### src/rtl/cache_stats_unit.sv
// Cache event statistics: saturating per-channel counters, an atomic
// snapshot/clear handshake, indexed snapshot readout, and a sequential
// hit-ratio divider (hits / (hits + misses)) that tolerates zero accesses.
module cache_stats_unit #(
  parameter int NUM_EVENTS = 4,
  parameter int CNT_W      = 32,
  parameter int FRAC_W     = 16
) (
  input  logic                          clk,
  input  logic                          reset,
  input  logic [NUM_EVENTS-1:0]         event_in,
  input  logic                          clear,
  input  logic                          snap_req,
  input  logic                          snap_clear,
  output logic                          snap_ack,
  input  logic [$clog2(NUM_EVENTS)-1:0] rd_idx,
  output logic [CNT_W-1:0]              rd_data,
  input  logic                          ratio_start,
  output logic                          ratio_busy,
  output logic                          ratio_valid,
  output logic [FRAC_W:0]               ratio_out,
  output logic [NUM_EVENTS-1:0]         sat_flags
);

  localparam int IDX_W  = $clog2(NUM_EVENTS);
  localparam int TAB_N  = 1 << IDX_W;
  localparam int STEP_W = $clog2(FRAC_W + 1);
  localparam logic [CNT_W-1:0]  CNT_MAX   = '1;
  localparam logic [STEP_W-1:0] LAST_STEP = STEP_W'(FRAC_W);

  typedef enum logic [1:0] {S_IDLE, S_CALC, S_DONE} state_t;

  logic [CNT_W-1:0]      r_live [NUM_EVENTS];
  logic [CNT_W-1:0]      r_snap [NUM_EVENTS];
  logic [NUM_EVENTS-1:0] r_sat;
  logic                  r_ack;
  logic [CNT_W-1:0]      r_rd;
  logic [CNT_W-1:0]      w_rd_tab [TAB_N];

  state_t                r_state, w_state_nxt;
  logic [CNT_W+1:0]      r_rem;
  logic [CNT_W:0]        r_den;
  logic [FRAC_W-1:0]     r_quo;
  logic [STEP_W-1:0]     r_step;
  logic [FRAC_W:0]       r_ratio;
  logic [CNT_W:0]        w_den_start;
  logic                  w_ge;
  logic [CNT_W+1:0]      w_rem_sub;

  // Live counters: clear wins, snap_clear restarts from this cycle's event, else saturating count.
  // NOTE: sequential state uses non-blocking (<=) so every register samples pre-edge values.
  always_ff @(posedge clk or posedge reset) begin
    if (reset) begin
      for (int i = 0; i < NUM_EVENTS; i++) r_live[i] <= '0;
      r_sat <= '0;
    end else begin
      for (int i = 0; i < NUM_EVENTS; i++) begin
        if (clear) begin
          r_live[i] <= '0;
          r_sat[i]  <= 1'b0;
        end else if (snap_req && snap_clear) begin
          r_live[i] <= CNT_W'(event_in[i]);
          r_sat[i]  <= 1'b0;
        end else if (event_in[i] && (r_live[i] != CNT_MAX)) begin
          r_live[i] <= r_live[i] + CNT_W'(1);
          if (r_live[i] == CNT_MAX - CNT_W'(1)) r_sat[i] <= 1'b1;
        end
      end
    end
  end

  // Snapshot capture of the pre-edge live values, plus the acknowledge pulse.
  // NOTE: the snapshot array is reset because its contents are observable through rd_data and the divider.
  always_ff @(posedge clk or posedge reset) begin
    if (reset) begin
      for (int i = 0; i < NUM_EVENTS; i++) r_snap[i] <= '0;
      r_ack <= 1'b0;
    end else begin
      if (snap_req) r_snap <= r_live;
      r_ack <= snap_req;
    end
  end

  // Readout table padded with zeros so indices beyond NUM_EVENTS read 0.
  for (genvar g = 0; g < TAB_N; g++) begin : g_tab
    if (g < NUM_EVENTS) begin : g_used
      assign w_rd_tab[g] = r_snap[g];
    end else begin : g_pad
      assign w_rd_tab[g] = '0;
    end
  end

  // Registered snapshot readout.
  always_ff @(posedge clk or posedge reset) begin
    if (reset) r_rd <= '0;
    else       r_rd <= w_rd_tab[rd_idx];
  end

  // Divider state register.
  always_ff @(posedge clk or posedge reset) begin
    if (reset) r_state <= S_IDLE;
    else       r_state <= w_state_nxt;
  end

  // Divider next state and one restoring-division step; a zero denominator
  // resolves in its first CALC cycle without iterating.
  // NOTE: every always_comb output gets a default first so no latch is inferred.
  always_comb begin
    w_state_nxt = r_state;
    w_den_start = {1'b0, r_snap[0]} + {1'b0, r_snap[1]};
    w_ge        = (r_rem >= {1'b0, r_den});
    w_rem_sub   = w_ge ? (r_rem - {1'b0, r_den}) : r_rem;
    unique case (r_state)
      S_IDLE: if (ratio_start) w_state_nxt = S_CALC;
      S_CALC: if ((r_den == '0) || (r_step == LAST_STEP)) w_state_nxt = S_DONE;
      S_DONE: w_state_nxt = S_IDLE;
      default: w_state_nxt = S_IDLE;
    endcase
  end

  // Divider datapath: latch operands at start, shift in one quotient bit per CALC cycle.
  always_ff @(posedge clk or posedge reset) begin
    if (reset) begin
      r_rem   <= '0;
      r_den   <= '0;
      r_quo   <= '0;
      r_step  <= '0;
      r_ratio <= '0;
    end else begin
      unique case (r_state)
        S_IDLE: begin
          if (ratio_start) begin
            r_rem  <= {2'b00, r_snap[0]};
            r_den  <= w_den_start;
            r_quo  <= '0;
            r_step <= '0;
          end
        end
        S_CALC: begin
          if (r_den == '0) begin
            r_ratio <= '0;
          end else begin
            r_rem  <= w_rem_sub << 1;
            r_quo  <= {r_quo[FRAC_W-2:0], w_ge};
            r_step <= r_step + STEP_W'(1);
            if (r_step == LAST_STEP) r_ratio <= {r_quo, w_ge};
          end
        end
        default: ;
      endcase
    end
  end

  assign snap_ack    = r_ack;
  assign rd_data     = r_rd;
  assign sat_flags   = r_sat;
  assign ratio_out   = r_ratio;
  assign ratio_valid = (r_state == S_DONE);
  assign ratio_busy  = (r_state == S_CALC) && (r_den != '0);

endmodule

### config.mk
export PLATFORM = asap7
export DESIGN_NAME = cache_stats_unit
export DESIGN_NICKNAME = d
export VERILOG_FILES = /design/src/rtl/cache_stats_unit.sv
export SDC_FILE = /design/constraint.sdc
export NUM_CORES = 1
export LEC_CHECK = 0
export BUFFER_PORTS_ARGS = -buffer_cell BUFx4_ASAP7_75t_R
export CAP_MARGIN = 20
export CORE_MARGIN = 1
export CORE_UTILIZATION = 69
export CORNER = BC
export CTS_BUF_LIST = BUFx2_ASAP7_75t_R BUFx4_ASAP7_75t_R BUFx8_ASAP7_75t_R
export DETAILED_ROUTE_END_ITERATION = 7
export HOLD_SLACK_MARGIN = 8.0
export PLACE_DENSITY_LB_ADDON = 0.15
export SKIP_LAST_GASP = 1
export SLEW_MARGIN = 20
export SYNTH_ARGS = -nofsm -noshare
export SYNTH_HDL_FRONTEND = slang
export SYNTH_SLANG_ARGS = --single-unit
### constraint.sdc
# times in ps, capacitances in fF
create_clock -name clk -period 2030 [get_ports clk]
set_input_delay 101.5 -clock clk [delete_from_list [all_inputs] [get_ports clk]]
set_output_delay 101.5 -clock clk [all_outputs]
set_load 0.5 [all_outputs]
### asap7_excerpts/config.mk
# Some lines of asap7/config.mk
# The design's config.mk overrides what is set with ?=.
export DONT_USE_CELLS          = *x1p*_ASAP7* *xp*_ASAP7*
export DONT_USE_CELLS          += SDF* ICG*
export MIN_ROUTING_LAYER       ?= M2
export MIN_CLK_ROUTING_LAYER   ?= M4
export MAX_ROUTING_LAYER       ?= M7
### asap7_excerpts/tech.lef
# Some lines of asap7/lef/asap7_tech_1x_201209.lef
LAYER M2
  TYPE ROUTING ;
  DIRECTION HORIZONTAL ;
  WIDTH 0.018 ;
  PITCH 0.045 0.036 ;
END M2
LAYER M3
  TYPE ROUTING ;
  DIRECTION VERTICAL ;
  PITCH 0.036 ;
  WIDTH 0.018 ;
END M3
LAYER M4
  TYPE ROUTING ;
  DIRECTION HORIZONTAL ;
  PITCH 0.048 ;
  WIDTH 0.024 ;
END M4
LAYER M5
  TYPE ROUTING ;
  DIRECTION VERTICAL ;
  PITCH 0.048 ;
  WIDTH 0.024 ;
END M5
LAYER M6
  TYPE ROUTING ;
  DIRECTION HORIZONTAL ;
  PITCH 0.064 ;
  WIDTH 0.032 ;
END M6
LAYER M7
  TYPE ROUTING ;
  DIRECTION VERTICAL ;
  PITCH 0.064 ;
  WIDTH 0.032 ;
  TYPE ROUTING ;
  DIRECTION VERTICAL ;
END M7
# Some lines of asap7/lef/asap7sc7p5t_28_R_1x_220121a.lef
SITE asap7sc7p5t
  CLASS CORE ;
  SIZE 0.054 BY 0.270 ;
END asap7sc7p5t
### asap7_excerpts/setRC.tcl
# Some lines of asap7/setRC.tcl
# kohm/um and fF/um, for estimates until the routed wires are extracted.
set_layer_rc -layer M2 -resistance 4.62311E-02 -capacitance 1.84542E-01
set_layer_rc -layer M3 -resistance 3.63251E-02 -capacitance 1.53955E-01
set_layer_rc -layer M4 -resistance 2.03083E-02 -capacitance 1.89434E-01
set_layer_rc -layer M5 -resistance 1.93005E-02 -capacitance 1.71593E-01
set_layer_rc -layer M6 -resistance 1.18619E-02 -capacitance 1.76146E-01
set_layer_rc -layer M7 -resistance 1.25311E-02 -capacitance 1.47030E-01
set_wire_rc -signal -resistance 3.23151E-02 -capacitance 1.73323E-01
set_wire_rc -clock -resistance 5.13971E-02 -capacitance 1.44549E-01
### asap7_excerpts/cells.lib
/* Excerpt of the cell library that the flow read, with its values unchanged. It holds, for a
   selection of cell families, the type with the most total area after synthesis (run 1). Some cells
   of the worst setup path after layout (run 1) are included. Delay tables are given for some arcs
   of that path, cut to the rows and columns near its slews and loads. Units and nominal conditions,
   the same in each file, are given once. Everything else is left out. */
/* asap7/lib/NLDM/asap7sc7p5t_AO_RVT_FF_nldm_211120.lib.gz */
library (asap7sc7p5t_AO_RVT_FF_nldm_211120) {
  delay_model : table_lookup;
  capacitive_load_unit (1,ff);
  leakage_power_unit : "1pW";
  time_unit : "1ps";
  voltage_unit : "1V";
  nom_temperature : 0;
  nom_voltage : 0.77;
  operating_conditions (PVT_0P77V_0C) {
    process : 1;
    temperature : 0;
    voltage : 0.77;
  }
  lu_table_template (delay_template_7x7_x1) {
    variable_1 : input_net_transition;
    variable_2 : total_output_net_capacitance;
  }
  cell (AO21x1_ASAP7_75t_R) {
    area : 0.08748;
    pin (Y) {
      direction : output;
      function : "(A1 * A2) + (B)";
      max_capacitance : 46.08;
      timing () {
        related_pin : "A2";
        timing_sense : positive_unate;
        timing_type : combinational;
        cell_rise (delay_template_7x7_x1) {
          index_1 ("10, 20, 40");
          index_2 ("5.76, 11.52, 23.04");
          values ( \
            "27.8128, 42.9539, 73.1253", \
            "30.0145, 45.1426, 75.31", \
            "32.9493, 48.1292, 78.3025" \
          );
        }
      }
    }
    pin (A1) {
      direction : input;
      capacitance : 0.620008;
    }
    pin (A2) {
      direction : input;
      capacitance : 0.634173;
    }
    pin (B) {
      direction : input;
      capacitance : 0.634463;
    }
  }
}
/* asap7/lib/NLDM/asap7sc7p5t_INVBUF_RVT_FF_nldm_220122.lib.gz */
library (asap7sc7p5t_INVBUF_RVT_FF_nldm_211120) {
  lu_table_template (delay_template_7x7_x1) {
    variable_1 : input_net_transition;
    variable_2 : total_output_net_capacitance;
  }
  cell (BUFx4_ASAP7_75t_R) {
    area : 0.10206;
    pin (Y) {
      direction : output;
      function : "A";
      max_capacitance : 184.32;
      timing () {
        related_pin : "A";
        timing_sense : positive_unate;
        timing_type : combinational;
        cell_fall (delay_template_7x7_x1) {
          index_1 ("80, 160, 320");
          index_2 ("2.88, 5.76");
          values ( \
            "38.9961, 41.8456", \
            "51.3636, 54.4924", \
            "68.7158, 72.2414" \
          );
        }
      }
    }
    pin (A) {
      direction : input;
      capacitance : 0.581966;
    }
  }
  cell (INVx1_ASAP7_75t_R) {
    area : 0.04374;
    pin (Y) {
      direction : output;
      function : "!A";
      max_capacitance : 46.08;
      timing () {
        related_pin : "A";
        timing_sense : negative_unate;
        timing_type : combinational;
        cell_fall (delay_template_7x7_x1) {
          index_1 ("40, 80");
          index_2 ("23.04, 46.08");
          values ( \
            "67.4718, 120.526", \
            "80.1167, 133.667" \
          );
        }
      }
    }
    pin (A) {
      direction : input;
      capacitance : 0.683716;
    }
  }
}
/* asap7/lib/NLDM/asap7sc7p5t_OA_RVT_FF_nldm_211120.lib.gz */
library (asap7sc7p5t_OA_RVT_FF_nldm_211120) {
  cell (OA21x2_ASAP7_75t_R) {
    area : 0.10206;
    leakage_power () {
      value : 118.393;
    }
    pin (Y) {
      direction : output;
      function : "(A1 * B) + (A2 * B)";
      max_capacitance : 92.16;
    }
    pin (A1) {
      direction : input;
      capacitance : 0.618357;
    }
    pin (A2) {
      direction : input;
      capacitance : 0.64849;
    }
    pin (B) {
      direction : input;
      capacitance : 0.636321;
    }
  }
}
/* asap7/lib/NLDM/asap7sc7p5t_SIMPLE_RVT_FF_nldm_211120.lib.gz */
library (asap7sc7p5t_SIMPLE_RVT_FF_nldm_250407) {
  lu_table_template (delay_template_7x7) {
    variable_1 : input_net_transition;
    variable_2 : total_output_net_capacitance;
  }
  cell (AND4x1_ASAP7_75t_R) {
    area : 0.10206;
    pin (Y) {
      direction : output;
      function : "(A * B * C * D)";
      max_capacitance : 46.08;
      timing () {
        related_pin : "D";
        timing_sense : positive_unate;
        timing_type : combinational;
        cell_rise (delay_template_7x7) {
          index_1 ("10, 20, 40");
          index_2 ("0.72, 1.44, 2.88");
          values ( \
            "22.1376, 25.022, 29.858", \
            "23.1777, 26.0617, 30.894", \
            "24.6138, 27.5692, 32.4811" \
          );
        }
      }
    }
    pin (A) {
      direction : input;
      capacitance : 0.65759;
    }
    pin (B) {
      direction : input;
      capacitance : 0.613859;
    }
    pin (C) {
      direction : input;
      capacitance : 0.612111;
    }
    pin (D) {
      direction : input;
      capacitance : 0.630056;
    }
  }
  cell (AND5x1_ASAP7_75t_R) {
    area : 0.11664;
    pin (Y) {
      direction : output;
      function : "(A * B * C * D * E)";
      max_capacitance : 368.64;
      timing () {
        related_pin : "E";
        timing_sense : positive_unate;
        timing_type : combinational;
        cell_rise (delay_template_7x7) {
          index_1 ("5, 10, 20");
          index_2 ("5.76, 11.52, 23.04");
          values ( \
            "43.2578, 59.1709, 89.6439", \
            "43.8972, 59.8088, 90.289", \
            "44.9093, 60.8201, 91.3055" \
          );
        }
      }
    }
    pin (A) {
      direction : input;
      capacitance : 0.565781;
    }
    pin (B) {
      direction : input;
      capacitance : 0.521039;
    }
    pin (C) {
      direction : input;
      capacitance : 0.519626;
    }
    pin (D) {
      direction : input;
      capacitance : 0.519304;
    }
    pin (E) {
      direction : input;
      capacitance : 0.560405;
    }
  }
  cell (NAND2x1_ASAP7_75t_R) {
    area : 0.08748;
    cell_leakage_power : 73.0228;
    leakage_power () {
      value : 73.0228;
    }
    pin (Y) {
      direction : output;
      function : "(!A) + (!B)";
      max_capacitance : 46.08;
    }
    pin (A) {
      direction : input;
      capacitance : 1.07898;
    }
    pin (B) {
      direction : input;
      capacitance : 1.08055;
    }
  }
}
/* asap7/lib/NLDM/asap7sc7p5t_SEQ_RVT_FF_nldm_220123.lib */
library (asap7sc7p5t_SEQ_RVT_FF_nldm_220123) {
  lu_table_template (delay_template_7x7) {
    variable_1 : input_net_transition;
    variable_2 : total_output_net_capacitance;
  }
  cell (DFFASRHQNx1_ASAP7_75t_R) {
    area : 0.37908;
    leakage_power () {
      value : 190.671;
    }
    pin (QN) {
      direction : output;
      function : "IQN";
      max_capacitance : 46.08;
      timing () {
        related_pin : "CLK";
        timing_sense : non_unate;
        timing_type : rising_edge;
        cell_rise (delay_template_7x7) {
          index_1 ("10, 20");
          index_2 ("5.76, 11.52");
          values ( \
            "57.5094, 74.0094", \
            "60.2201, 76.7139" \
          );
        }
      }
    }
    pin (CLK) {
      direction : input;
      capacitance : 0.503152;
    }
    pin (D) {
      direction : input;
      capacitance : 0.623429;
    }
    pin (RESETN) {
      direction : input;
      capacitance : 0.802909;
    }
    pin (SETN) {
      direction : input;
      capacitance : 1.16446;
    }
    ff (IQN,IQNN) {
      clear : "!SETN";
      clocked_on : "CLK";
      next_state : "!D";
      preset : "!RESETN";
    }
  }
}
# Word-level counts from Yosys, hierarchy flattened
# Index checks and enable logic that the tools add are counted.
# Widths: inputs -> output; s select.
# word_totals
mem_bits_rw	0
n_memories	0
romBits	0
latchBits	0
regBits	400
word_cells	118
# classes
n_bitwise	1
muxes	46
n_reduce_logical	28
shifts	0
n_addsub	7
magnitude_cmp	2
div	0
multipliers	0
eq_ne	14
# op_table
op	n
$mux 32	14
$add 32x1->32 const B	4
$eq 32x32->1 const B	4
$ne 32x32->1 const B	4
$mux 34	2
$pmux 34 s2	1
$bmux 32 s2	1
$ge 34x33->1	1
$mux 17	2
$add 32x32->33	1
$logic_not 33->1	1
$mux 33	1
$reduce_bool 33->1	1
$sub 33x33->33	1
$mux 16	2
$pmux 16 s2	1
$reduce_bool 3->1	8
$mux 1	16
$reduce_and 2->1	7
$mux 5	2
$pmux 5 s2	1
$logic_and 1x1->1	6
$ne 2x2->1 const B	3
$add 5x1->5 const B	1
other kinds (11)	13

# Longest topological paths before layout
# Gate-level depths: netlist (run 1).
# depth
ltp_word	5
ltp_mapped	13
mapped_depth_nobuf	13

# Least setup slack after synthesis (run 1)
# OpenSTA, ideal clock, no wires.
# synth_path
path_type	input port to flip-flop
startpoint	input event_in[2]
endpoint	register r_live[61] in the netlist's numbering
stages	10
setup_time_ps	14.6
required_ps	2015.4
path_slack_ps	1673.7
arrival_ps	341.6
cell_sequence	INVx1 > OR5x1 > OR2x2 > OR5x1 > OR3x2 > OR2x2 > OR3x2 > OR2x6 > XOR2x2 > AND2x2
# synth_between
elab_chain_len	2
# synth_lines
element	line_no	source
start: declaration	11	input logic [NUM_EVENTS-1:0] event_in,
$logic_and 1x1->1	64	end else if (event_in[i] && (r_live[i] != CNT_MAX)) begin
$reduce_bool 3->1 (no source line)	--	
end signal: indexed assignment	62	r_live[i] <= CNT_W'(event_in[i]);
end signal: indexed assignment	65	r_live[i] <= r_live[i] + CNT_W'(1);
end: declaration	33	logic [CNT_W-1:0] r_live [NUM_EVENTS];
# No other way between the ends.
# A chain may end at the register's enable or synchronous reset.

# Worst setup path after layout (run 1)
# layout_path
startpoint	register r_den[25]
endpoint	output ratio_busy
# layout_between
elab_chain_len	2
# layout_lines
element	line_no	source
start: declaration	42	logic [CNT_W:0] r_den;
start signal: assignment	134	r_den <= w_den_start;
$reduce_bool 33->1	159	assign ratio_busy = (r_state == S_CALC) && (r_den != '0);
$logic_and 1x1->1	159	
end: declaration	19	output logic ratio_busy,
# No other way between the ends.

# Use of the excerpt's cells after synthesis (run 1)
# synth_cells_by_type
cell	n	total_area_um2
DFFASRHQNx1	400	151.632
NAND2x1	279	24.407
OA21x2	198	20.208
INVx1	277	12.116
AO21x1	130	11.372
AND4x1	26	2.654
AND5x1	13	1.516
other types (34)	1146	127.458
total	2469	351.363

# Worst setup path after layout (run 1), arc by arc
# With extracted wires. A load is pins plus wire; the timer also models wire resistance, so a delay can differ from the table's value at that load.
# layout_path_start
path_type	flip-flop to output port
launch_clk_at_ps	67.2
# layout_path_arcs
cell	pins	edge_in_out	input_wire_delay_ps	input_slew_ps	output_load_fF	cell_delay_ps	out_arrival_ps
DFFASRHQNx1	CLK -> QN	rise -> rise	0.0	12.0	7.06	61.4	128.6
AND4x1	C -> Y	rise -> rise	0.7	52.6	0.92	27.5	156.8
AND5x1	E -> Y	rise -> rise	0.1	12.2	1.41	32.0	189.0
AND4x1	C -> Y	rise -> rise	0.3	16.5	0.76	23.0	212.3
AND4x1	D -> Y	rise -> rise	0.1	11.1	2.38	28.1	240.5
AO21x1	A2 -> Y	rise -> rise	0.3	20.6	9.02	38.0	278.9
INVx1	A -> Y	rise -> fall	0.5	59.0	28.29	83.1	362.4
BUFx4	A -> Y	fall -> fall	5.4	155.2	0.70	48.3	416.0
# layout_capture
arrival_ps	416.1
required_ps	1928.5
path_slack_ps	1512.4

==> results of run 1 <==
==> power by group through the flow <==
stage | Combinational, mW | Clock (mW) | Sequential (mW)
after floorplan | 0.622 | 0 | 0.351
after global placement | 0.664 | 0 | 0.366
after global routing | 0.709 | 0.259 | 0.367
after detailed placement | 0.678 | 0 | 0.367
final | 0.685 | 0.249 | 0.363
after CTS | 0.679 | 0.249 | 0.362
==> cell usage in the layout, fill, tap and decap left out, types with 51 or more instances in the layout <==
master / instances
BUFx4: 66
OR2x2: 67
DFFASRHQNx1: 400
INVx1: 276
OA21x2: 198
MAJx2: 51
OR3x1: 102
AND3x1: 134
OAI21x1: 63
NAND2x1: 279
AND2x2: 124
AO21x1: 130
XNOR2x2: 102
OA211x2: 59
BUFx8: 59
TIEHIx1: 400
XOR2x2: 83
==> worst min path at each step <==
stage | startpoint | end | slack [ps] | depth (start not counted)
after floorplan | r_quo[15]$_DFFE_PP0P_ | ratio_out[16]$_DFFE_PP0P_ | 37 | 1
after global placement | r_quo[15]$_DFFE_PP0P_ | ratio_out[16]$_DFFE_PP0P_ | 38 | 1
after detailed placement | r_quo[15]$_DFFE_PP0P_ | ratio_out[16]$_DFFE_PP0P_ | 38 | 1
after CTS | r_quo[15]$_DFFE_PP0P_ | ratio_out[16]$_DFFE_PP0P_ | 38 | 1
after global routing | r_quo[15]$_DFFE_PP0P_ | ratio_out[16]$_DFFE_PP0P_ | 39 | 1
final | r_quo[15]$_DFFE_PP0P_ | ratio_out[16]$_DFFE_PP0P_ | 38 | 1
==> worst max-delay path: stages (launching register included) <==
cell and delay [ps]:
DFFASRHQNx1 61, AND4x1 28, AND5x1 32, AND4x1 23, AND4x1 28, AO21x1 38, INVx1 83, BUFx4 48
==> flip-flops by register name, summed over array words and instances (netlist names), 4 cells and up <==
signal,count
r_den,33
r_live,128
r_quo,16
r_rem,34
r_snap,128
r_step,5
ratio_out,17
rd_data,32
sat_flags,4
==> cells in the mapped netlist (all sizes together) <==
cell type and count:
NOR2 48, FA 2, TIEHI 1, BUF 128
NOR3 5, AO221 8, AOI211 11, DFFASRHQN 400
AO32 10, XOR2 83, AND2 124, AOI21 22
OAI22 19, AOI22 1, OA222 1, NAND3 2
OR4 40, AND4 26, OR2 68, XNOR2 102
OA33 3, NAND2 279, OA22 1, OA31 6
MAJ 51, INV 277, AO21 130, AO31 2
OA211 59, OA21 198, AO211 4, AND5 13
OR3 104, AOI221 17, AO22 9, AND3 135
OR5 17, OAI21 63
==> metal layers <==
metal | routed length (µm) | GRT usage, %
M2 | 2320 | 32.9
M3 | 3570 | 28.6
M4 | 829 | 2.33
M5 | 142 | 2.22
M6 | 0 | 0
M7 | 0 | 0
==> metrics by stage <==
stage                     hold WS, ps  instance area [µm²]  std cells  utilization [%]
after floorplan                  36.9                  369       2868                -
after global placement           37.8                  372       2982             73.8
after detailed placement         37.9                  373       2987             74.0
after CTS                        38.2                  385       3069             76.4
after global routing             38.8                  386       3071             76.5
final                            38.3                  386       3071             76.5
==> cell type report <==
| type | instances | area (µm²) | share of cell area (%) |
|---|---|---|---|
| clock buffers | 77 | 11.6 | 3.01 |
| repair buffers | 83 | 9.56 | 2.48 |
| inverters | 277 | 12.1 | 3.15 |
| tie cells | 400 | 17.5 | 4.53 |
| well taps | 166 | 4.84 | 1.25 |
| flip-flops and latches | 400 | 152 | 39.3 |
| clock inverters | 5 | 0.350 | 0.0906 |
| multi-input cells | 1663 | 178 | 46.2 |
==> logic make-up (layout without fill, tap and decap cells) <==
group                      after synthesis  after routing
AOI/OAI and AO/OA                      564            564
xor gates and xnor gates               185            185
adders and majority gates               53             53
buffers and inverters                  405            442
DFF                                    400            400
other                                    1            400
and+or+nand+nor                        861            861
==> impl_metrics.py, run 1 <==
metrics = {
    "setup_path": {
        "worstSetupEndpointType": "primary output",
        "reg2reg_depth": 10,
        "critical_path.startpoint": "r_den[25]$_DFFE_PP0P_",
        "critPathArrivalTime_ps": 416,
        "critical_path_end": "ratio_busy",
        "crit_type": "register to primary output",
        "critical_path.reg2reg.endpoint": "r_step[4]$_DFFE_PP0P_",
        "timing.critical_path.fanout_max": 25,
        "critical_path.startpoint_type": "register",
        "required_ps": 1929,
        "worst_reg_to_reg_setup_slack_ps": 1633,
        "timing.rr.start": "r_den[25]$_DFFE_PP0P_",
    },
    "global_route": {
        "grtUsageTotal_pct": 13.5,
        "grt_remaining_overflow": 0,
        "grt_max_degree": 140,
        "grt_first_pass_wirelength_um": 10800,
        "first_global_vias": 21200,
    },
    "synth": {
        "ys_top_cells_by_area": "DFFASRHQNx1 (43%), NAND2x1 (6.9%), OA21x2 (5.8%), XNOR2x2 (4.7%), XOR2x2 (3.8%)",
        "synth_area_um2": 351,
        "synth.ff_latch_count": 400,
        "synth.yosys.warnings": 1,
        "adder_and_majority_cell_fraction_of_the_synthesized_area_pct": 2.02,
        "fraction_of_the_mapped_netlist_area_in_compound_gates_pct": 18.1,
        "netlist.top_cell.by_area": "DFFASRHQNx1",
        "post_synth_xor_area_fraction_pct": 8.44,
        "post-synth-top-area-fraction_pct": 43.2,
        "synth_comb_area_leader": "simple AND/OR/NAND/NOR gates",
        "synthCells": 2469,
        "sequential_to_total_area_share_from_yosys_stat_pct": 43.2,
        "netlist-cell-type-count": 41,
        "syn-mean-instance-area_um2": 0.142,
        "synth_simple_gate_area_share_pct": 22.1,
    },
    "outcome": {
        "outcome": "finished clean",
    },
    "detailed_routing": {
        "drt-initial-drc-count": 687,
        "post_drt_wl_per_cell_um": 2.23,
        "drcViolationCount": 0,
        "routed_via_density": 7.78,
        "drt-total-wl_um": 6860,
        "drt-pass1-iter-count": 6,
        "antenna_violating_nets_post_route": 0,
        "routed-via-count": 23900,
    },
    "pwr": {
        "share_comb_of_total_power_pct": 52.8,
        "pwr-share-seq_pct": 28.0,
        "net_switching_power_uw": 491,
        "total_leakage_power_nw": 195,
        "p_sw_share_pct": 37.9,
        "overall_power_of_the_completed_layout_mw": 1.30,
        "p_int_uw": 806,
        "power_density_nw_per_um2": 3360,
        "vdd_drop_max_mv": 1.71,
        "power_frac_clock_pct": 19.2,
    },
    "cts": {
        "cts_setup_buffers": 0,
        "clkLatencyLatePin_ps": 68,
        "cts.sinks": 400,
        "cts_max_level": 2,
        "tritoncts": "done",
        "clock-root-buffer": "BUFx8",
        "cts.clk_slew.worst_paths_ps": 12,
        "cts_resized": 0,
        "post_cts_hold_buffer_count": 0,
        "buffer_depth_of_the_longest_clock_path": 3,
        "tritoncts.num_buffers": 46,
    },
    "timing": {
        "finalHoldViolCount": 0,
        "setup_slack_of_the_critical_path_after_layout_ps": 1512,
        "unrepaired_setup_endpoints_after_global_routing": "false",
        "report.final.setup_viol": 0,
        "timing_max_transition_violations_final": 0,
        "max_freq_mhz": 1930,
        "worst_clock_skew_ps": 5.74,
        "min_period_over_period_pct": 25.5,
        "period_minus_slack_ps": 518,
        "worstMarginPinSlew_ps": 251,
        "max-slew-margin-rel_pct": 21.5,
        "final.setup.tns_ps": 0,
    },
    "die": {
        "placementRows": 83,
        "initial_utilization_pct": 69.6,
        "dieArea_um2": 603,
        "dieHeight_um": 24.6,
        "floorplan.die.width_um": 24.6,
        "pin_count": 68,
        "coreArea_um2": 505,
    },
    "final_layout": {
        "areaGrowthSynthToFinish_pct": 9.87,
        "insertedDiodeCount": 0,
        "finish.net_count": 2885,
        "n_fill_cell": 2432,
        "fraction_of_layout_instances_using_a_drive_strength_above_1_pct": 30.0,
    },
    "placement": {
        "detailedPlace.worstSlack_ps": 1588,
        "place_congestion": 0.584,
        "portBuffers": 67,
        "hpwlAfterDp_um": 4990,
    },
    "hold_path": {
        "worst_hold_path_type": "register to register",
    },
    "flow_run": {
        "cap_violations": 0,
    },
}
(Power assumes the default switching activity.)
==> run 2: changes to the inputs <==
--- a/config.mk
+++ b/config.mk
@@ -8,7 +8,7 @@
 export BUFFER_PORTS_ARGS = -buffer_cell BUFx4_ASAP7_75t_R
 export CAP_MARGIN = 20
 export CORE_MARGIN = 1
-export CORE_UTILIZATION = 69
+export CORE_UTILIZATION = 64
 export CORNER = BC
 export CTS_BUF_LIST = BUFx2_ASAP7_75t_R BUFx4_ASAP7_75t_R BUFx8_ASAP7_75t_R
 export DETAILED_ROUTE_END_ITERATION = 7
==> constraint.sdc (replaced) <==
# times in ps, capacitances in fF
create_clock -name clk -period 540 [get_ports clk]
set_input_delay 27 -clock clk [delete_from_list [all_inputs] [get_ports clk]]
set_output_delay 27 -clock clk [all_outputs]
set_load 0.5 [all_outputs]
==> impl_metrics.py, run 2 (synthesis gave the netlist of run 1 again) <==
metrics = {
    "outcome": {
        "outcome": "finished clean",
    },
    "global_route": {
        "grt_max_degree": 106,
        "grt_first_pass_wirelength_um": 10800,
        "first_global_vias": 21200,
        "grt_remaining_overflow": 0,
        "grtUsageTotal_pct": 12.7,
    },
    "setup_path": {
        "worstSetupEndpointType": "primary output",
        "required_ps": 513,
        "critPathArrivalTime_ps": 418,
        "timing.rr.start": "r_den[0]$_DFFE_PP0P_",
        "timing.critical_path.fanout_max": 25,
        "critical_path.startpoint": "r_den[25]$_DFFE_PP0P_",
        "crit_chain": "AND4x1, AND5x1, AND4x1, AND4x1, AO21x1, INVx1, BUFx4",
        "worst-path-buf-inv": 2,
        "critical_path.slowest_cell": "INVx1",
        "crit_type": "register to primary output",
        "family_of_cells_with_the_greatest_summed_delay_on_the_critical_path": "buffers and inverters",
        "critical_path.startpoint_type": "register",
        "timing.critical_path.mode_cell": "AND4x1",
        "crit_path_max_incr_delay_ps": 84,
    },
    "cts": {
        "clkLatencyLatePin_ps": 68,
        "cts.clk_slew.worst_paths_ps": 11,
        "cts.sinks": 400,
        "clock-root-buffer": "BUFx8",
        "cts_resized": 0,
        "tritoncts.num_buffers": 47,
        "buffer_depth_of_the_longest_clock_path": 3,
        "tritoncts": "done",
        "cts_setup_buffers": 0,
        "cts_max_level": 2,
    },
    "final_layout": {
        "areaGrowthSynthToFinish_pct": 10.4,
        "commonest_non_fill_non_tap_cells_in_the_layout": "DFFASRHQNx1 (400), TIEHIx1 (400), NAND2x1 (279)",
        "final_core_util_pct": 71.4,
        "finish.net_count": 2911,
        "top_regs": "r_live x128, r_snap x128, r_rem x34",
        "insertedDiodeCount": 0,
        "fraction_of_layout_instances_using_a_drive_strength_above_1_pct": 30.6,
        "post-route-cell-area_um2": 388,
    },
    "timing": {
        "timing_max_transition_violations_final": 0,
        "report.final.setup_viol": 0,
        "period_minus_slack_ps": 445,
        "worst_clock_skew_ps": 5.83,
        "max-slew-margin-rel_pct": 9.62,
        "hold_ws_ps": 13.3,
        "min_period_over_period_pct": 82.4,
        "setup_slack_of_the_critical_path_after_layout_ps": 95.0,
        "unrepaired_setup_endpoints_after_global_routing": "false",
        "final.setup.tns_ps": 0,
        "worstMarginPinSlew_ps": 289,
        "max_freq_mhz": 2250,
        "finalHoldViolCount": 0,
    },
    "pwr": {
        "power_density_nw_per_um2": 12600,
        "share_comb_of_total_power_pct": 52.7,
        "total_leakage_power_nw": 196,
        "p_int_mw": 3.02,
        "vdd_drop_max_mv": 5.30,
        "p_sw_share_pct": 37.9,
        "power_frac_clock_pct": 19.3,
        "net_switching_power_mw": 1.85,
        "pwr-share-seq_pct": 28.1,
    },
    "detailed_routing": {
        "routed_via_density": 7.72,
        "drt-total-wl_um": 6930,
        "drt-initial-drc-count": 609,
        "drcViolationCount": 0,
        "post_drt_wl_per_cell_um": 2.23,
        "antenna_violating_nets_post_route": 0,
        "routed-via-count": 23900,
        "drt-pass1-iter-count": 4,
    },
    "die": {
        "floorplan.die.width_um": 25.4,
        "initial_utilization_pct": 64.7,
        "dieArea_um2": 647,
        "coreArea_um2": 543,
        "placementRows": 86,
        "dieHeight_um": 25.4,
        "pin_count": 68,
    },
    "placement": {
        "portBuffers": 67,
        "hpwlAfterDp_um": 5010,
        "place_congestion": 0.589,
        "placed_area_um2": 373,
        "detailedPlace.worstSlack_ps": 137,
    },
    "flow_run": {
        "cap_violations": 0,
    },
    "hold_path": {
        "worst_hold_path_type": "input port to register",
        "startpoint_of_the_worst_hold_path": "rd_idx[0]",
    },
}
run 2: repair_timing:
| action | in CTS | in global routing |
|---|---|---|
| endpoints found under the hold margin | 140 | 18 |
| hold buffers | 23 | 2 |
| setup endpoints to repair | 0 | 0 |
run 2: final timing paths:
kind                                              to  slack [ps]  cells past startpoint
max                                       ratio_busy          95                      7
min                            rd_data[10]$_DFF_PP0_          13                      3
max reg2reg                     r_rem[8]$_DFFE_PP0P_         130                     13
min reg2reg                ratio_out[16]$_DFFE_PP0P_          38                      1
max in group asynchronous      r_live[9]$_DFFE_PP0P_         311                      9
min in group asynchronous      r_den[31]$_DFFE_PP0P_          19                      6
run 2: worst reg2reg max path, stage by stage, from the launching register on:
cell and delay [ps]:
DFFASRHQNx1 51, INVx1 15, AND2x2 20, FAx1 24, MAJx2 24, OA211x2 21
AO221x1 25, AO21x1 27, AO211x2 31, AO21x1 58, BUFx6f 36, AND3x1 28
XNOR2x2 25, AOI221x1 10
run 2: final cells by class:
cell class / instances / area, µm²
clock buffer: 73 / 11.4
fill: 2689 / 155
tie: 400 / 17.5
sequential: 400 / 152
inverter: 277 / 12.2
clock inverter: 7 / 0.569
timing repair buffer: 108 / 11.1
tap: 172 / 5.02
multi-input combinational: 1663 / 178
run 2: through the flow:
stage          power [mW]  std cells
4_1_cts              4.84       3094
3_3_place_gp         3.87       2991
3_5_place_dp         3.91       2991
5_1_grt              5.02       3100
6_report             4.87       3100
2_1_floorplan        3.65       2868
run 2: per-layer routing:
layer / GRT usage [%] / routed length (µm)
M2: 31.4 / 2460
M6: 0 / 2
M3: 26.7 / 3540
M4: 2.22 / 767
M5: 2.15 / 152
M7: 0.0260 / 0
run 2: power by group through the flow:
| stage | Sequential (mW) | Clock [mW] | Combinational [mW] |
|---|---|---|---|
| final | 1.37 | 0.939 | 2.57 |
| after floorplan | 1.31 | 0 | 2.34 |
| after CTS | 1.37 | 0.943 | 2.54 |
| after detailed placement | 1.38 | 0 | 2.53 |
| after global routing | 1.38 | 0.980 | 2.66 |
| after global placement | 1.38 | 0 | 2.49 |
==> run 3: changes to the inputs <==
--- a/config.mk
+++ b/config.mk
@@ -8,7 +8,7 @@
 export BUFFER_PORTS_ARGS = -buffer_cell BUFx4_ASAP7_75t_R
 export CAP_MARGIN = 20
 export CORE_MARGIN = 1
-export CORE_UTILIZATION = 64
+export CORE_UTILIZATION = 58
 export CORNER = BC
 export CTS_BUF_LIST = BUFx2_ASAP7_75t_R BUFx4_ASAP7_75t_R BUFx8_ASAP7_75t_R
 export DETAILED_ROUTE_END_ITERATION = 7
==> constraint.sdc (replaced) <==
# times in ps, capacitances in fF
create_clock -name clk -period 365 [get_ports clk]
set_input_delay 18.25 -clock clk [delete_from_list [all_inputs] [get_ports clk]]
set_output_delay 18.25 -clock clk [all_outputs]
set_load 0.5 [all_outputs]
==> impl_metrics.py, run 3 (synthesis gave the netlist of run 1 again) <==
metrics = {
    "detailed_routing": {
        "drt-initial-drc-count": 559,
        "drt-total-wl_um": 7260,
        "antenna_violating_nets_post_route": 0,
        "routed-via-count": 24100,
        "routed-wl-m4_um": 752,
        "routed_via_density": 7.66,
        "drt-pass1-iter-count": 4,
        "wl_m2_um": 2660,
        "wl_m3_um": 3720,
        "post_drt_wl_per_cell_um": 2.30,
        "drcViolationCount": 0,
    },
    "timing": {
        "max-slew-margin-rel_pct": 30.1,
        "period_minus_slack_ps": 359,
        "worstMarginPinSlew_ps": 224,
        "max_freq_mhz": 2780,
        "final.setup.tns_ps": 0,
        "timing_max_transition_violations_final": 0,
        "unrepaired_setup_endpoints_after_global_routing": "false",
        "worst_clock_skew_ps": 5.42,
        "report.final.setup_viol": 0,
        "min_period_over_period_pct": 98.4,
        "hold_ws_ps": 6.44,
        "setup_slack_of_the_critical_path_after_layout_ps": 5.79,
        "finalHoldViolCount": 0,
    },
    "die": {
        "placementRows": 90,
        "dieArea_um2": 708,
        "dieHeight_um": 26.6,
        "floorplan.die.width_um": 26.6,
        "initial_utilization_pct": 58.8,
        "coreArea_um2": 597,
        "pin_count": 68,
    },
    "setup_path": {
        "critPathArrivalTime_ps": 413,
        "worst_reg_to_reg_setup_slack_ps": 6,
        "worstSetupEndpointType": "register",
        "critical_path.startpoint_type": "register",
        "timing.critical_path.fanout_max": 6,
        "crit_type": "register to register",
        "required_ps": 419,
    },
    "final_layout": {
        "fraction_of_layout_instances_using_a_drive_strength_above_1_pct": 31.6,
        "areaGrowthSynthToFinish_pct": 11.3,
        "n_fill_cell": 3098,
        "finish.net_count": 2955,
        "final_core_util_pct": 65.5,
        "top_regs": "r_live x128, r_snap x128, r_rem x34",
        "insertedDiodeCount": 0,
        "commonest_non_fill_non_tap_cells_in_the_layout": "DFFASRHQNx1 (400), TIEHIx1 (400), NAND2x1 (279)",
    },
    "pwr": {
        "p_sw_share_pct": 38.2,
        "power_frac_clock_pct": 19.0,
        "vdd_drop_max_mv": 8.09,
        "net_switching_power_mw": 2.76,
        "share_comb_of_total_power_pct": 53.5,
        "p_int_mw": 4.47,
        "power_density_nw_per_um2": 18500,
        "total_leakage_power_nw": 200,
        "pwr-share-seq_pct": 27.5,
    },
    "global_route": {
        "grt_max_degree": 89,
        "grt_remaining_overflow": 0,
        "grt_first_pass_wirelength_um": 11300,
        "first_global_vias": 21400,
        "grtUsageTotal_pct": 12.3,
    },
    "placement": {
        "hpwlAfterDp_um": 5260,
        "portBuffers": 67,
        "detailedPlace.worstSlack_ps": 11.6,
        "place_congestion": 0.598,
    },
    "cts": {
        "clkLatencyLatePin_ps": 68,
        "tritoncts.num_buffers": 48,
        "cts.sinks": 400,
        "cts.clk_slew.worst_paths_ps": 13,
        "tritoncts": "done",
        "cts_max_level": 2,
        "cts_resized": 0,
        "clock-root-buffer": "BUFx8",
        "buffer_depth_of_the_longest_clock_path": 3,
    },
    "flow_run": {
        "cap_violations": 0,
    },
    "outcome": {
        "outcome": "finished clean",
    },
    "hold_path": {
        "worst_hold_path_type": "input port to asynchronous set/reset pin",
    },
}
[run 3: cell count changes in the layout (fill, tap and decap cells not counted), moves of 2 or more]
cell,change
BUFx3,+38
BUFx8,-3
INVx4,+2
INVx6,-2
BUFx2,+9
BUFx6f,+4
BUFx16f,-2
[run 3: layout make-up]
class / count / area [µm²] / area share [%]
clock buffer: 75 / 11.3 / 2.88
clock inverter: 7 / 0.569 / 0.145
inverter: 277 / 12.2 / 3.12
multi-input combinational: 1663 / 178 / 45.6
sequential: 400 / 152 / 38.8
tap: 180 / 5.25 / 1.34
tie: 400 / 17.5 / 4.47
timing repair buffer: 151 / 14.4 / 3.69
[run 3: worst paths after layout]
path	end	start	cells after the start
worst max-delay path	r_live[61]$_DFFE_PP0P_	r_live[43]$_DFFE_PP0P_	10
worst min-delay path	r_rem[28]$_DFFE_PP0P_	reset	5
worst max register to register	r_live[61]$_DFFE_PP0P_	r_live[43]$_DFFE_PP0P_	10
worst min register to register	ratio_out[16]$_DFFE_PP0P_	r_quo[15]$_DFFE_PP0P_	1
max in group asynchronous	r_snap[19]$_DFFE_PP0P_	reset	5
min in group clk	rd_data[19]$_DFF_PP0_	rd_idx[0]	4
[run 3: repair_timing]
item / 4_1_cts / 5_1_grt
hold buffers: 29 / 0
hold endpoints to repair: 122 / 0
endpoints found under the setup margin: 1 / 1
setup buffers: 3 / 2
pin swaps: 0 / 0
[run 3: per-layer routing]
metal  share of wire (%)  track usage [%]  up-vias
M4                    10             2.48      138
M6                     0                0        0
M2                    37             29.8    13600
M7                     0                0        -
M1                     -                -     8847
M3                    51             25.8     1516
M5                   1.8             1.83        0
[run 3: worst max-delay path, stage by stage (launching register included)]
cell	delay, ps
DFFASRHQNx1	49
OR4x1	36
OR5x1	40
OR2x2	22
OR5x1	48
OR3x2	35
OR2x2	23
OR3x2	29
OR2x6	21
XOR2x2	24
AND2x2	14
[run 3: metrics by stage]
step	total power [mW]	cells	instance area, µm²
2_1_floorplan	5.39	2868	369
3_3_place_gp	5.78	3037	377
3_5_place_dp	5.82	3037	377
4_1_cts	7.21	3151	391
5_1_grt	7.46	3153	391
6_report	7.23	3153	391
[run 3: power by group through the flow]
stage,clock (mW),sequential [mW],combinational (mW)
floorplan,0,1.93,3.46
global route,1.45,2.01,4.00
finish,1.37,1.99,3.87
global placement,0,2.02,3.76
CTS,1.39,1.99,3.84
detailed placement,0,2.02,3.80
